**config.mk**
```make
export PLATFORM = asap7
export DESIGN_NAME = mc_control_fsm
export DESIGN_NICKNAME = d
export VERILOG_FILES = /design/src/rtl/mc_control_fsm.sv
export SDC_FILE = /design/constraint.sdc
export NUM_CORES = 1
export LEC_CHECK = 0
export CORE_UTILIZATION = 30
export CORNER = BC
export DETAILED_ROUTE_END_ITERATION = 7
export DONT_BUFFER_PORTS = 1
export SETUP_SLACK_MARGIN = 30.0
export SKIP_CTS_REPAIR_TIMING = 1
export SYNTH_ARGS = -nofsm -noshare
export SYNTH_HDL_FRONTEND = slang
export SYNTH_SLANG_ARGS = --single-unit
```
**constraint.sdc**
```tcl
# times in ps, capacitances in fF
create_clock -name clk -period 214 [get_ports clk]
set_input_delay 42.8 -clock clk [delete_from_list [all_inputs] [get_ports clk]]
set_output_delay 42.8 -clock clk [all_outputs]
set_load 2 [all_outputs]
```
**src/rtl/mc_control_fsm.sv**
```systemverilog
// Multi-cycle RV32I-subset control unit: Moore FSM that sequences fetch, decode,
// memory, ALU, branch and jump steps, and traps on anything it cannot decode.
module mc_control_fsm #(
  parameter int unsigned ALU_CTRL_W = 3,
  parameter bit          EXT_BRANCH = 1'b1
) (
  input  logic                  clk,
  input  logic                  rst,
  input  logic [6:0]            op_i,
  input  logic [2:0]            funct3_i,
  input  logic                  funct7_i,
  input  logic                  zero,
  input  logic                  lt_i,
  input  logic                  ltu_i,
  input  logic                  mem_ready_i,
  output logic                  PC_wr,
  output logic                  IR_wr,
  output logic                  adr_src,
  output logic                  mem_rd,
  output logic                  mem_wr,
  output logic                  reg_wr,
  output logic [1:0]            ALU_src_a,
  output logic [1:0]            ALU_src_b,
  output logic [1:0]            result_src,
  output logic [1:0]            imm_src,
  output logic [ALU_CTRL_W-1:0] ALU_ctrl,
  output logic [3:0]            state_o,
  output logic                  illegal_o
);

  typedef enum logic [3:0] {
    S_FETCH    = 4'd0,
    S_DECODE   = 4'd1,
    S_MEM_ADR  = 4'd2,
    S_MEM_RD   = 4'd3,
    S_MEM_WB   = 4'd4,
    S_MEM_WR   = 4'd5,
    S_EXEC_R   = 4'd6,
    S_EXEC_I   = 4'd7,
    S_ALU_WB   = 4'd8,
    S_BRANCH   = 4'd9,
    S_JALR_ADR = 4'd10,
    S_JAL      = 4'd11,
    S_TRAP     = 4'd15
  } state_e;

  localparam logic [6:0] OP_LOAD   = 7'b0000011;
  localparam logic [6:0] OP_STORE  = 7'b0100011;
  localparam logic [6:0] OP_R      = 7'b0110011;
  localparam logic [6:0] OP_I      = 7'b0010011;
  localparam logic [6:0] OP_BRANCH = 7'b1100011;
  localparam logic [6:0] OP_JAL    = 7'b1101111;
  localparam logic [6:0] OP_JALR   = 7'b1100111;

  localparam logic [ALU_CTRL_W-1:0] ALU_AND = ALU_CTRL_W'(3'b001);
  localparam logic [ALU_CTRL_W-1:0] ALU_OR  = ALU_CTRL_W'(3'b010);
  localparam logic [ALU_CTRL_W-1:0] ALU_ADD = ALU_CTRL_W'(3'b011);
  localparam logic [ALU_CTRL_W-1:0] ALU_SUB = ALU_CTRL_W'(3'b100);
  localparam logic [ALU_CTRL_W-1:0] ALU_SLT = ALU_CTRL_W'(3'b101);
  localparam logic [ALU_CTRL_W-1:0] ALU_XOR = ALU_CTRL_W'(3'b110);

  state_e                  state_q, state_d, state_sel;
  logic [ALU_CTRL_W-1:0]   arith_ctrl;
  logic                    arith_legal;
  logic                    br_taken;
  logic                    br_legal;

  // NOTE: sequential state uses non-blocking assignments so every register
  // samples the pre-edge values; combinational blocks below use blocking ones.
  always_ff @(posedge clk) begin
    if (rst) state_q <= S_FETCH;
    else     state_q <= state_d;
  end

  // Shared funct3 -> ALU operation map for register and immediate arithmetic.
  always_comb begin
    arith_legal = 1'b1;
    arith_ctrl  = '0;
    case (funct3_i)
      3'b000:  arith_ctrl = ALU_ADD;
      3'b010:  arith_ctrl = ALU_SLT;
      3'b100:  arith_ctrl = ALU_XOR;
      3'b110:  arith_ctrl = ALU_OR;
      3'b111:  arith_ctrl = ALU_AND;
      default: arith_legal = 1'b0;
    endcase
  end

  always_comb begin
    br_legal = 1'b1;
    br_taken = 1'b0;
    case (funct3_i)
      3'b000:  br_taken = zero;
      3'b001:  br_taken = ~zero;
      3'b100:  br_taken = lt_i;
      3'b101:  br_taken = ~lt_i;
      3'b110:  br_taken = ltu_i;
      3'b111:  br_taken = ~ltu_i;
      default: br_legal = 1'b0;
    endcase
    if (funct3_i[2] && !EXT_BRANCH) br_legal = 1'b0;
    if (!br_legal) br_taken = 1'b0;
  end

  always_comb begin
    case (op_i)
      OP_I, OP_LOAD, OP_JALR: imm_src = 2'b00;
      OP_STORE:               imm_src = 2'b01;
      OP_BRANCH:              imm_src = 2'b10;
      default:                imm_src = 2'b11;
    endcase
  end

  // While rst is high the outputs show FETCH decoding without its write enables.
  assign state_sel = rst ? S_FETCH : state_q;

  // NOTE: every combinational output gets a default before the case so no
  // path leaves a signal unassigned, which would otherwise infer a latch.
  always_comb begin
    state_d    = state_q;
    PC_wr      = 1'b0;
    IR_wr      = 1'b0;
    adr_src    = 1'b0;
    mem_rd     = 1'b0;
    mem_wr     = 1'b0;
    reg_wr     = 1'b0;
    ALU_src_a  = 2'b00;
    ALU_src_b  = 2'b00;
    result_src = 2'b00;
    ALU_ctrl   = '0;
    case (state_sel)
      S_FETCH: begin
        mem_rd     = 1'b1;
        ALU_src_b  = 2'b10;
        ALU_ctrl   = ALU_ADD;
        result_src = 2'b10;
        IR_wr      = mem_ready_i & ~rst;
        PC_wr      = mem_ready_i & ~rst;
        if (mem_ready_i) state_d = S_DECODE;
      end
      S_DECODE: begin
        ALU_src_a = 2'b01;
        ALU_src_b = 2'b01;
        ALU_ctrl  = ALU_ADD;
        case (op_i)
          OP_LOAD, OP_STORE: state_d = S_MEM_ADR;
          OP_R:              state_d = S_EXEC_R;
          OP_I:              state_d = S_EXEC_I;
          OP_BRANCH:         state_d = S_BRANCH;
          OP_JAL:            state_d = S_JAL;
          OP_JALR:           state_d = S_JALR_ADR;
          default:           state_d = S_TRAP;
        endcase
      end
      S_MEM_ADR: begin
        ALU_src_a = 2'b10;
        ALU_src_b = 2'b01;
        ALU_ctrl  = ALU_ADD;
        state_d   = (op_i == OP_LOAD) ? S_MEM_RD : S_MEM_WR;
      end
      S_MEM_RD: begin
        mem_rd  = 1'b1;
        adr_src = 1'b1;
        if (mem_ready_i) state_d = S_MEM_WB;
      end
      S_MEM_WB: begin
        result_src = 2'b01;
        reg_wr     = 1'b1;
        state_d    = S_FETCH;
      end
      S_MEM_WR: begin
        mem_wr  = 1'b1;
        adr_src = 1'b1;
        if (mem_ready_i) state_d = S_FETCH;
      end
      S_EXEC_R: begin
        ALU_src_a = 2'b10;
        ALU_ctrl  = (funct3_i == 3'b000 && funct7_i) ? ALU_SUB : arith_ctrl;
        state_d   = arith_legal ? S_ALU_WB : S_TRAP;
      end
      S_EXEC_I: begin
        ALU_src_a = 2'b10;
        ALU_src_b = 2'b01;
        ALU_ctrl  = arith_ctrl;
        state_d   = arith_legal ? S_ALU_WB : S_TRAP;
      end
      S_ALU_WB: begin
        reg_wr  = 1'b1;
        state_d = S_FETCH;
      end
      S_BRANCH: begin
        ALU_src_a = 2'b10;
        ALU_ctrl  = ALU_SUB;
        PC_wr     = br_taken;
        state_d   = br_legal ? S_FETCH : S_TRAP;
      end
      S_JALR_ADR: begin
        ALU_src_a = 2'b10;
        ALU_src_b = 2'b01;
        ALU_ctrl  = ALU_ADD;
        state_d   = S_JAL;
      end
      S_JAL: begin
        ALU_src_a = 2'b01;
        ALU_src_b = 2'b10;
        ALU_ctrl  = ALU_ADD;
        PC_wr     = 1'b1;
        state_d   = S_ALU_WB;
      end
      default: state_d = S_TRAP;
    endcase
  end

  assign state_o   = state_q;
  assign illegal_o = (state_q == S_TRAP);

endmodule

```
# Word-level counts from Yosys, hierarchy flattened
# Index checks and enable logic that the tools add are counted.
[word_totals]
ff_bits = 4
latchBits = 0
ramBits = 0
mem_bits_ro = 0
inputBits = 17
wordCells = 77
memories = 0
[classes]
add_sub_neg = 0
n_mul = 0
div = 0
magnitude_cmp = 0
n_eq_ne = 28
shift = 0
mux = 26
n_bitwise = 5
reduce_logical = 17
[op_table]
columns = ["op", "count"]
rows = [
  ["$pmux 4 s10", 1],
  ["$pmux 4 s6", 1],
  ["$eq 7x7->1 const B", 3],
  ["$eq 4x4->1 const B", 5],
  ["$mux 4", 5],
  ["$eq 4x3->1 const B", 4],
  ["$pmux 3 s5", 1],
  ["$reduce_or 5->1", 3],
  ["$eq 7x6->1 const B", 2],
  ["$reduce_or 2->1", 7],
  ["$eq 3x3->1 const B", 4],
  ["$pmux 2 s2", 3],
  ["$pmux 3 s4", 1],
  ["$mux 3", 3],
  ["$eq 4x2->1 const B", 2],
  ["$mux 1", 8],
  ["$eq 7x2->1 const B", 1],
  ["$eq 7x5->1 const B", 1],
  ["$ne 2x2->1 const B", 3],
  ["$pmux 1 s6", 1],
  ["$pmux 2 s3", 1],
  ["$reduce_or 6->1", 1],
  ["$eq 4x1->1 const B", 1],
  ["$logic_not 4->1", 1],
  ["10 further kinds", 13],
]

# Depth between registers and ports, before layout
# Gate-level depths: netlist (run 1).
[depth]
ltp_word = 5
mapped_depth = 7
ltp_nobuf = 5

# Worst setup path after synthesis (run 1)
# Ideal clock, no wire load.
[synth_path]
kind = "register to output"
from = "register state_q[0] (netlist: state_o[0])"
to = "output PC_wr"
t_arrival_ps = 152.0
required_ps = 171.2
setup_slack_ps = 19.2
stages_incl_launch_ff = 6
n_path_buf = 1
path_cell_list = "DFFHQNx1 -> BUFx3 -> AND2x2 -> AND4x1 -> OR2x2 -> AO21x1"
[synth_between]
elab_chain_cells = 3
word_cells_on_any_way = 5
cone_classes = "eq/ne (2); mux (2); reduce/logical (1)"
[synth_lines]
columns = ["element", "line", "rtl"]
rows = [
  ["start, declared", "62", "state_e state_q, state_d, state_sel;"],
  ["start signal, assigned", "72", "else state_q <= state_d;"],
  ["$mux 4 (*)", "115", "assign state_sel = rst ? S_FETCH : state_q;"],
  ["$eq 4x4->1 / $logic_not 4->1 (equally long branches)", "131", "case (state_sel)"],
  ["$pmux 1 s3 (*)", "131", ""],
  ["end, declared", "16", "output logic PC_wr,"],
]
# Mark *: on every way between the ends. The rest lies on a longest branch, timed or not.

# Final worst setup path (run 1)
[layout_path]
from = "register state_q[1] (netlist: state_o[1])"
to = "output ALU_src_b[0]"
[layout_between]
elab_chain_cells = 4
word_cells_on_any_way = 10
cone_classes = "eq/ne (5); mux (2); reduce/logical (3)"
[layout_lines]
columns = ["element", "line", "rtl"]
rows = [
  ["$mux 4 (*)", "115", ""],
  ["$eq 4x1->1 (tied with other cells)", "131", ""],
  ["$reduce_or 4->1 (no source line) / $reduce_or 2->1 (equally long branches)", "n/a", ""],
  ["$pmux 2 s2 (*)", "131", ""],
  ["end, declared", "23", "output logic [1:0] ALU_src_b,"],
]
# Marks and branches as above.

==> impl_metrics.json, run 1 <==
{
  "clk_pin_slew_ps": 9,
  "initial_core_util_pct": 30.9,
  "ys_seq_area_share_pct": 8.91,
  "drtIter0Drc": 39,
  "cts_root_buffer": "BUFx2",
  "r2r_start": "state_o[0]$_SDFFE_PP0P_",
  "crit_arrival_ps": 170,
  "peakVddDrop_uv": 3590,
  "r2r_cells": 6,
  "grt_max_degree": 17,
  "crit_slowest_cell": "DFFHQNx2",
  "wl_per_cell_um": 1.80,
  "track_usage_pct": 5.33,
  "holdPathEnd": "state_o[3]$_SDFFE_PP0P_",
  "avgSynthCellArea_um2": 0.101,
  "final_cell_mix": "AO21x1, INVx1, NAND2x1",
  "min_delay_path_depth": 2,
  "cpPeakStageDelay_ps": 56,
  "yosys_warnings": 1,
  "fin_util_pct": 36.3,
  "syn-num-nets": 146,
  "fin_crit_ps": 213,
  "p_per_area_nw_per_um2": 25300,
  "grt_setup_unrepaired": "true",
  "via_per_inst": 6.68,
  "drive_gt1_share_pct": 44.9,
  "cts_buffers": 3,
  "netSwitchingPower_uw": 173,
  "final_common_cell": "AO21x1",
  "insertion_delay_ps": 27,
  "tightest_slew_ps": 38.8,
  "fmax_ghz": 4.71,
  "row_count": 24,
  "finalCritPeriodShare_pct": 99.3,
  "p_int_uw": 216,
  "synth_area_leader_cell": "AO21x1",
  "critPathLaunchType": "flop",
  "finalSetupViolations": 0,
  "status": "complete, no violations",
  "grt_pass1_vias": 1126,
  "die_area_um2": 74.1,
  "port_buffers": 0,
  "grt_pass1_wl_um": 513,
  "final-hold-violation-count": 0,
  "worstSetupEndpointType": "primary output",
  "async_flop_share_pct": 0,
  "p_sw_share_pct": 44.5,
  "cts_tree": "built",
  "largest_reg_flops": 4,
  "min_path_type": "primary input to flop",
  "cap_violations": 0,
  "dpl.hpwl_um": 269,
  "io_pins": 39,
  "first_pass_iters": 3,
  "crit_buf_inv": 1,
  "grt_overflow": 0,
  "dr_total_vias": 1230,
  "diodes": 0,
  "critPathRequiredTime_ps": 171,
  "areaGrowthSynthToFinish_pct": 17.5,
  "syn_area_um2": 13.1,
  "post-route-drc-count": 0,
  "fp.coreArea_um2": 42.3,
  "synth.area.top_cells": "AO21x1, DFFHQNx1, AND2x2, OA21x2, NAND2x1",
  "p_comb_share_pct": 72.4,
  "cp_max_fo": 9,
  "n_fill_cell": 236,
  "reg2reg_slack_ps": 22,
  "p_clk_share_pct": 9.7,
  "dieHeight_um": 8.61,
  "min-delay-start": "rst",
  "gp_congestion": 0.520,
  "maxSlewViolCount": 0,
  "whs_ps": 31.7,
  "instances_no_fill": 184,
  "ant_nets": 0,
  "yosysUniqueCellTypes": 35,
  "fin_nets": 154,
  "clock_skew_ps": 2.07,
  "rr_endpoint": "state_o[2]$_SDFFE_PP0P_",
  "criticalPathCategory": "flop to primary output",
  "cp_top_family": "flip-flops",
  "h-tree-depth": 1,
  "path_cells": "BUFx4f -> NAND2x1 -> OAI21x1 -> AO32x1 -> AND2x2",
  "synth-seq-cells": 4,
  "relSlewSlack_pct": 87.9,
  "fp.dieW_um": 8.61,
  "clock_sinks": 4,
  "seqPwrFrac_pct": 17.9,
  "ys.flop_type": "DFFHQNx1",
  "dp.cells": 175,
  "p_leak_nw": 10.9,
  "cts_buffer_depth": 2,
  "synth_cells": 129,
  "synth_top_cell_area_share_pct": 9.35,
  "finalWirelength_um": 331
}
routing by layer:
layer | GRT usage, % | vias to the layer above | wire length [µm]
M1 | - | 476 | -
M2 | 10.4 | 627 | 114
M3 | 10.1 | 108 | 147
M4 | 2.63 | 19 | 50
M5 | 2.93 | 0 | 18
M6 | 0 | 0 | 0
M7 | 0 | - | 0
power groups by stage:
stage               clock network, mW  logic [mW]  registers (mW)
global placement                    0       0.248          0.0719
detailed placement                  0       0.250          0.0722
CTS                            0.0380       0.251          0.0716
floorplan                           0       0.251          0.0569
global route                   0.0399       0.294          0.0701
finish                         0.0379       0.282          0.0695
kinds of logic after synthesis:
family | count (synthesis) | synth area share (%)
xor gates and xnor gates | 3 | 3.79
DFF | 4 | 8.91
and+or+nand+nor | 61 | 44.3
AOI/OAI and AO/OA | 38 | 31.4
buffers and inverters | 23 | 11.6
worst max path at each step:
stage,from,endpoint,cells after the start
2_1_floorplan,state_o[0]$_SDFFE_PP0P_,PC_wr,5
3_3_place_gp,state_o[1]$_SDFFE_PP0P_,ALU_ctrl[2],4
3_5_place_dp,state_o[1]$_SDFFE_PP0P_,ALU_ctrl[2],4
4_1_cts,state_o[1]$_SDFFE_PP0P_,ALU_ctrl[2],4
5_1_grt,state_o[1]$_SDFFE_PP0P_,ALU_src_b[0],5
6_report,state_o[1]$_SDFFE_PP0P_,ALU_src_b[0],5
area by class of cell:
cell class / count / area [µm²] / area share (%)
clock buffer: 4 / 0.292 / 1.90
inverter: 16 / 0.860 / 5.59
multi-input combinational: 102 / 10.6 / 69.2
sequential: 4 / 1.22 / 7.96
tap: 48 / 1.40 / 9.10
timing repair buffer: 10 / 0.962 / 6.26
Yosys cell counts (4+ instances only):
library cell	n
AO21x1	14
NAND2x1	10
NOR2x1	6
DFFHQNx1	4
OA21x2	9
OA211x2	6
AO32x1	4
OR3x1	6
BUFx3	4
INVx1	11
AND2x2	11
AND3x1	9
stage by stage:
stage	worst slack [ps]	total power, mW	TNS (ps)	cell area, µm²
after global routing	-2.95	0.404	-9.06	15.4
final	1.48	0.389	0	15.4
after detailed placement	17.6	0.322	0	14.3
after floorplan	26.5	0.308	0	13.3
after CTS	-12.3	0.360	-45.6	14.6
after global placement	20.7	0.320	0	14.3
No activity file was read; power rests on OpenSTA's default activity.
==> inputs of run 2 (changes only) <==
Settings changed: CELL_PAD_IN_SITES_DETAIL_PLACEMENT set to 1, CELL_PAD_IN_SITES_GLOBAL_PLACEMENT set to 2, PLACE_DENSITY_LB_ADDON set to 0.1, REMOVE_ABC_BUFFERS set to 1.
==> impl_metrics.json, run 2 (synthesized netlist as in run 1, its figures left out) <==
{
  "initial_core_util_pct": 30.9,
  "cpPeakStageDelay_ps": 39,
  "cap_violations": 0,
  "grt_setup_unrepaired": "true",
  "crit_buf_inv": 2,
  "r2r_start": "state_o[0]$_SDFFE_PP0P_",
  "diodes": 0,
  "setup_slack_ps": 5.72,
  "critPathLaunchType": "flop",
  "cts_buffer_depth": 2,
  "grt_pass1_vias": 1210,
  "status": "complete, no violations",
  "row_count": 24,
  "io_pins": 39,
  "peakVddDrop_uv": 2280,
  "drtIter0Drc": 9,
  "final_cell_mix": "BUFx3, AO21x1, AND2x2, INVx1",
  "fp.dieW_um": 8.61,
  "track_usage_pct": 6.08,
  "crit_start": "state_o[0]$_SDFFE_PP0P_",
  "final_common_cell": "BUFx3",
  "final-hold-violation-count": 0,
  "die_area_um2": 74.1,
  "fp.coreArea_um2": 42.3,
  "ant_nets": 0,
  "worstSetupEndpointType": "primary output",
  "n_fill_cell": 292,
  "clk_pin_slew_ps": 7,
  "fin_crit_ps": 208,
  "min-delay-start": "rst",
  "via_per_inst": 6.52,
  "p_per_area_nw_per_um2": 25200,
  "finalWirelength_um": 375,
  "gp_congestion": 0.497,
  "first_pass_iters": 2,
  "r2r_cells": 7,
  "dp_worst_setup_slack_ps": 21.6,
  "dieHeight_um": 8.61,
  "min_delay_path_depth": 2,
  "areaGrowthSynthToFinish_pct": 23.2,
  "drive_gt1_share_pct": 49.3,
  "largest_reg_flops": 4,
  "cts_buffers": 3,
  "cp_max_fo": 10,
  "fin_nets": 163,
  "finalCritPeriodShare_pct": 97.3,
  "criticalPathCategory": "flop to primary output",
  "grt_pass1_wl_um": 588,
  "crit_arrival_ps": 165,
  "insertion_delay_ps": 25,
  "critPathRequiredTime_ps": 171,
  "path_cells": "BUFx6f -> OR5x1 -> INVx1 -> OR2x2 -> AO21x1",
  "min_path_type": "primary input to flop",
  "cp_top_family": "simple AND/OR/NAND/NOR gates",
  "post-route-drc-count": 0,
  "cts_root_buffer": "BUFx2",
  "port_buffers": 0,
  "p_leak_nw": 11.7,
  "whs_ps": 31.8,
  "grt_overflow": 0,
  "maxSlewViolCount": 0,
  "dr_total_vias": 1252,
  "path_depth": 5,
  "tightest_slew_ps": 36.3,
  "crit_slowest_cell": "DFFHQNx1",
  "dpl.hpwl_um": 303,
  "cts_tree": "built",
  "clock_skew_ps": 0.820,
  "clock_sinks": 4,
  "wl_per_cell_um": 1.95,
  "h-tree-depth": 1,
  "grt_max_degree": 17,
  "finalSetupViolations": 0,
  "fmax_ghz": 4.80,
  "relSlewSlack_pct": 88.7
}
[run 2: changes by cell type in the layout (fill, tap and decap cells not counted), sizes merged]
cell  previous run  this run
BUF             14        22
[run 2: final timing paths]
path	end	slack (ps)
max reg2reg	state_o[1]$_SDFFE_PP0P_	32
min reg2reg	state_o[3]$_SDFFE_PP0P_	77
max	PC_wr	6
min	state_o[3]$_SDFFE_PP0P_	32
[run 2: layout make-up]
type | count | area (µm²) | share of cell area [%]
clock buffers | 3 | 0.219 | 1.36
inverters | 16 | 0.889 | 5.52
multi-input cells | 102 | 10.6 | 66.0
flip-flops and latches | 4 | 1.21 | 7.50
well taps | 48 | 1.40 | 8.68
repair buffers | 19 | 1.76 | 10.9
[run 2: where the power goes]
group	switching, mW	internal [mW]
Clock	0.0115	0.0184
Sequential	0.0158	0.0455
Combinational	0.154	0.161
Total	0.181	0.225
[run 2: through the flow]
step / utilization, % / TNS (ps) / instances / instance area, µm² / total power [mW]
global placement: 34.5 / 0 / 179 / 14.6 / 0.336
detailed placement: 34.5 / 0 / 179 / 14.6 / 0.334
finish: 38.1 / 0 / 192 / 16.1 / 0.406
floorplan: - / 0 / 122 / 12.4 / 0.283
global route: 38.1 / 0 / 192 / 16.1 / 0.421
CTS: 35.0 / -9.26 / 182 / 14.8 / 0.364
[run 2: worst reg2reg max path, stage by stage, from the launching register on]
cell and delay (ps):
DFFHQNx1 39, BUFx6f 20, BUFx3 18, XNOR2x1 15
AND3x1 13, OR3x1 24, OR3x1 24, OA211x2 23
[run 2: routing by layer]
layer	global-route usage, %	vias to the layer above	wire length (µm)
M1	-	493	-
M2	12.3	668	139
M3	12.5	71	186
M4	2.30	20	37
M5	2.13	0	12
M6	0	0	0
M7	0	-	0
==> inputs of run 3 (changes only) <==
Settings changed: GPL_TIMING_DRIVEN set to 0.
==> impl_metrics.json, run 3 (synthesized netlist as in run 1, its figures left out) <==
{
  "status": "finished, violations left",
  "failed_checks": "negative setup slack",
  "row_count": 24,
  "p_leak_nw": 12.7,
  "drive_gt1_share_pct": 51.4,
  "h-tree-depth": 1,
  "p_sw_share_pct": 43.5,
  "final-hold-violation-count": 0,
  "maxSlewViolCount": 0,
  "fp.coreArea_um2": 42.3,
  "dp_worst_setup_slack_ps": -9.76,
  "insertion_delay_ps": 26,
  "diodes": 0,
  "clk_pin_slew_ps": 9,
  "instances_no_fill": 196,
  "fin_crit_ps": 214,
  "p_int_uw": 252,
  "cap_violations": 0,
  "netSwitchingPower_uw": 195,
  "via_per_inst": 6.56,
  "dieHeight_um": 8.61,
  "crit_arrival_ps": 172,
  "r2r_cells": 7,
  "cp_max_fo": 7,
  "m3_usage_pct": 11.1,
  "drtIter0Drc": 16,
  "holdPathEnd": "state_o[3]$_SDFFE_PP0P_",
  "reg2reg_slack_ps": 19,
  "clock_sinks": 4,
  "final_cell_mix": "AO21x1, BUFx3, INVx1",
  "areaGrowthSynthToFinish_pct": 28.8,
  "grt_max_degree": 18,
  "grt-busiest-layer": "M2",
  "setup_slack_ps": -0.299,
  "grt_setup_unrepaired": "true",
  "clock_skew_ps": 1.42,
  "gp_congestion": 0.486,
  "critPathRequiredTime_ps": 171,
  "criticalPathCategory": "flop to primary output",
  "p_comb_share_pct": 79.8,
  "fp.dieW_um": 8.61,
  "cts_root_buffer": "BUFx2",
  "fin_nets": 167,
  "fmax_ghz": 4.67,
  "total_power_uw": 447,
  "critPathLaunchType": "flop",
  "track_usage_pct": 5.83,
  "finalCritPeriodShare_pct": 100,
  "tns_ps": -0.299,
  "port_buffers": 0,
  "p_per_area_nw_per_um2": 26500,
  "rr_endpoint": "state_o[3]$_SDFFE_PP0P_",
  "worstSetupEndpointType": "primary output",
  "m2_usage_pct": 13.3,
  "post-route-drc-count": 0,
  "finalWirelength_um": 398,
  "peakVddDrop_uv": 2560,
  "ff_latch_area_um2": 1.22,
  "io_pins": 39,
  "cts_buffers": 3,
  "finalSetupViolations": 1,
  "fin_util_pct": 39.8,
  "dp.cells": 170,
  "tightest_slew_ps": 32.2,
  "grt_pass1_vias": 1130,
  "min-delay-start": "rst",
  "cts_tree": "built",
  "die_area_um2": 74.1,
  "min_path_type": "primary input to flop",
  "relSlewSlack_pct": 89.9,
  "grt_pass1_wl_um": 570,
  "p_clk_share_pct": 7.0,
  "seqPwrFrac_pct": 13.2,
  "multi_input_area_um2": 10.6,
  "n_fill_cell": 306,
  "initial_core_util_pct": 30.9,
  "ant_nets": 0,
  "r2r_start": "state_o[3]$_SDFFE_PP0P_",
  "dpl.hpwl_um": 277,
  "dr_total_vias": 1285,
  "min_delay_path_depth": 2,
  "first_pass_iters": 3,
  "grt_overflow": 0,
  "cts_buffer_depth": 2,
  "grtUsagem4_pct": 2.80,
  "wl_per_cell_um": 2.03,
  "largest_reg_flops": 4
}
## run 3: power by group through the flow
stage,clock (mW),sequential (mW),combinational (mW)
floorplan,0,0.0790,0.204
global placement,0,0.0876,0.224
detailed placement,0,0.0874,0.225
CTS,0.0310,0.0869,0.225
global route,0.0336,0.0600,0.369
finish,0.0311,0.0592,0.357
## run 3: worst max-delay path by stage
stage / start / endpoint / cells past startpoint
after global placement: state_o[1]$_SDFFE_PP0P_ / ALU_ctrl[2] / 4
after global routing: state_o[1]$_SDFFE_PP0P_ / ALU_ctrl[2] / 5
after CTS: state_o[1]$_SDFFE_PP0P_ / ALU_ctrl[2] / 4
final: state_o[1]$_SDFFE_PP0P_ / PC_wr / 5
after floorplan: state_o[1]$_SDFFE_PP0P_ / PC_wr / 4
after detailed placement: state_o[1]$_SDFFE_PP0P_ / ALU_ctrl[2] / 4
## run 3: layer usage
layer | wire length [µm] | up-vias
M7 | 0 | -
M6 | 0 | 0
M5 | 11 | 0
M4 | 37 | 18
M3 | 188 | 72
M2 | 161 | 694
M1 | - | 501
## run 3: area by class of cell
| cell class | instances | area share, % |
|---|---|---|
| multi-input cells | 102 | 63.1 |
| repair buffers | 23 | 14.6 |
| well taps | 48 | 8.30 |
| flip-flops and latches | 4 | 7.26 |
| inverters | 16 | 5.45 |
| clock buffers | 3 | 1.30 |
## run 3: worst max-delay path, cell delays in order (launching register included)
cell,delay [ps]
DFFHQNx2,42
BUFx6f,17
AND2x4,18
AND4x1,29
OR2x2,18
AO21x1,16
## run 3: per-stage QoR
step / area, µm² / hold slack (ps)
floorplan: 12.4 / 50.5
global placement: 13.8 / 54.6
detailed placement: 13.8 / 54.3
CTS: 14.0 / 26.5
global route: 16.9 / 28.0
finish: 16.9 / 29.2
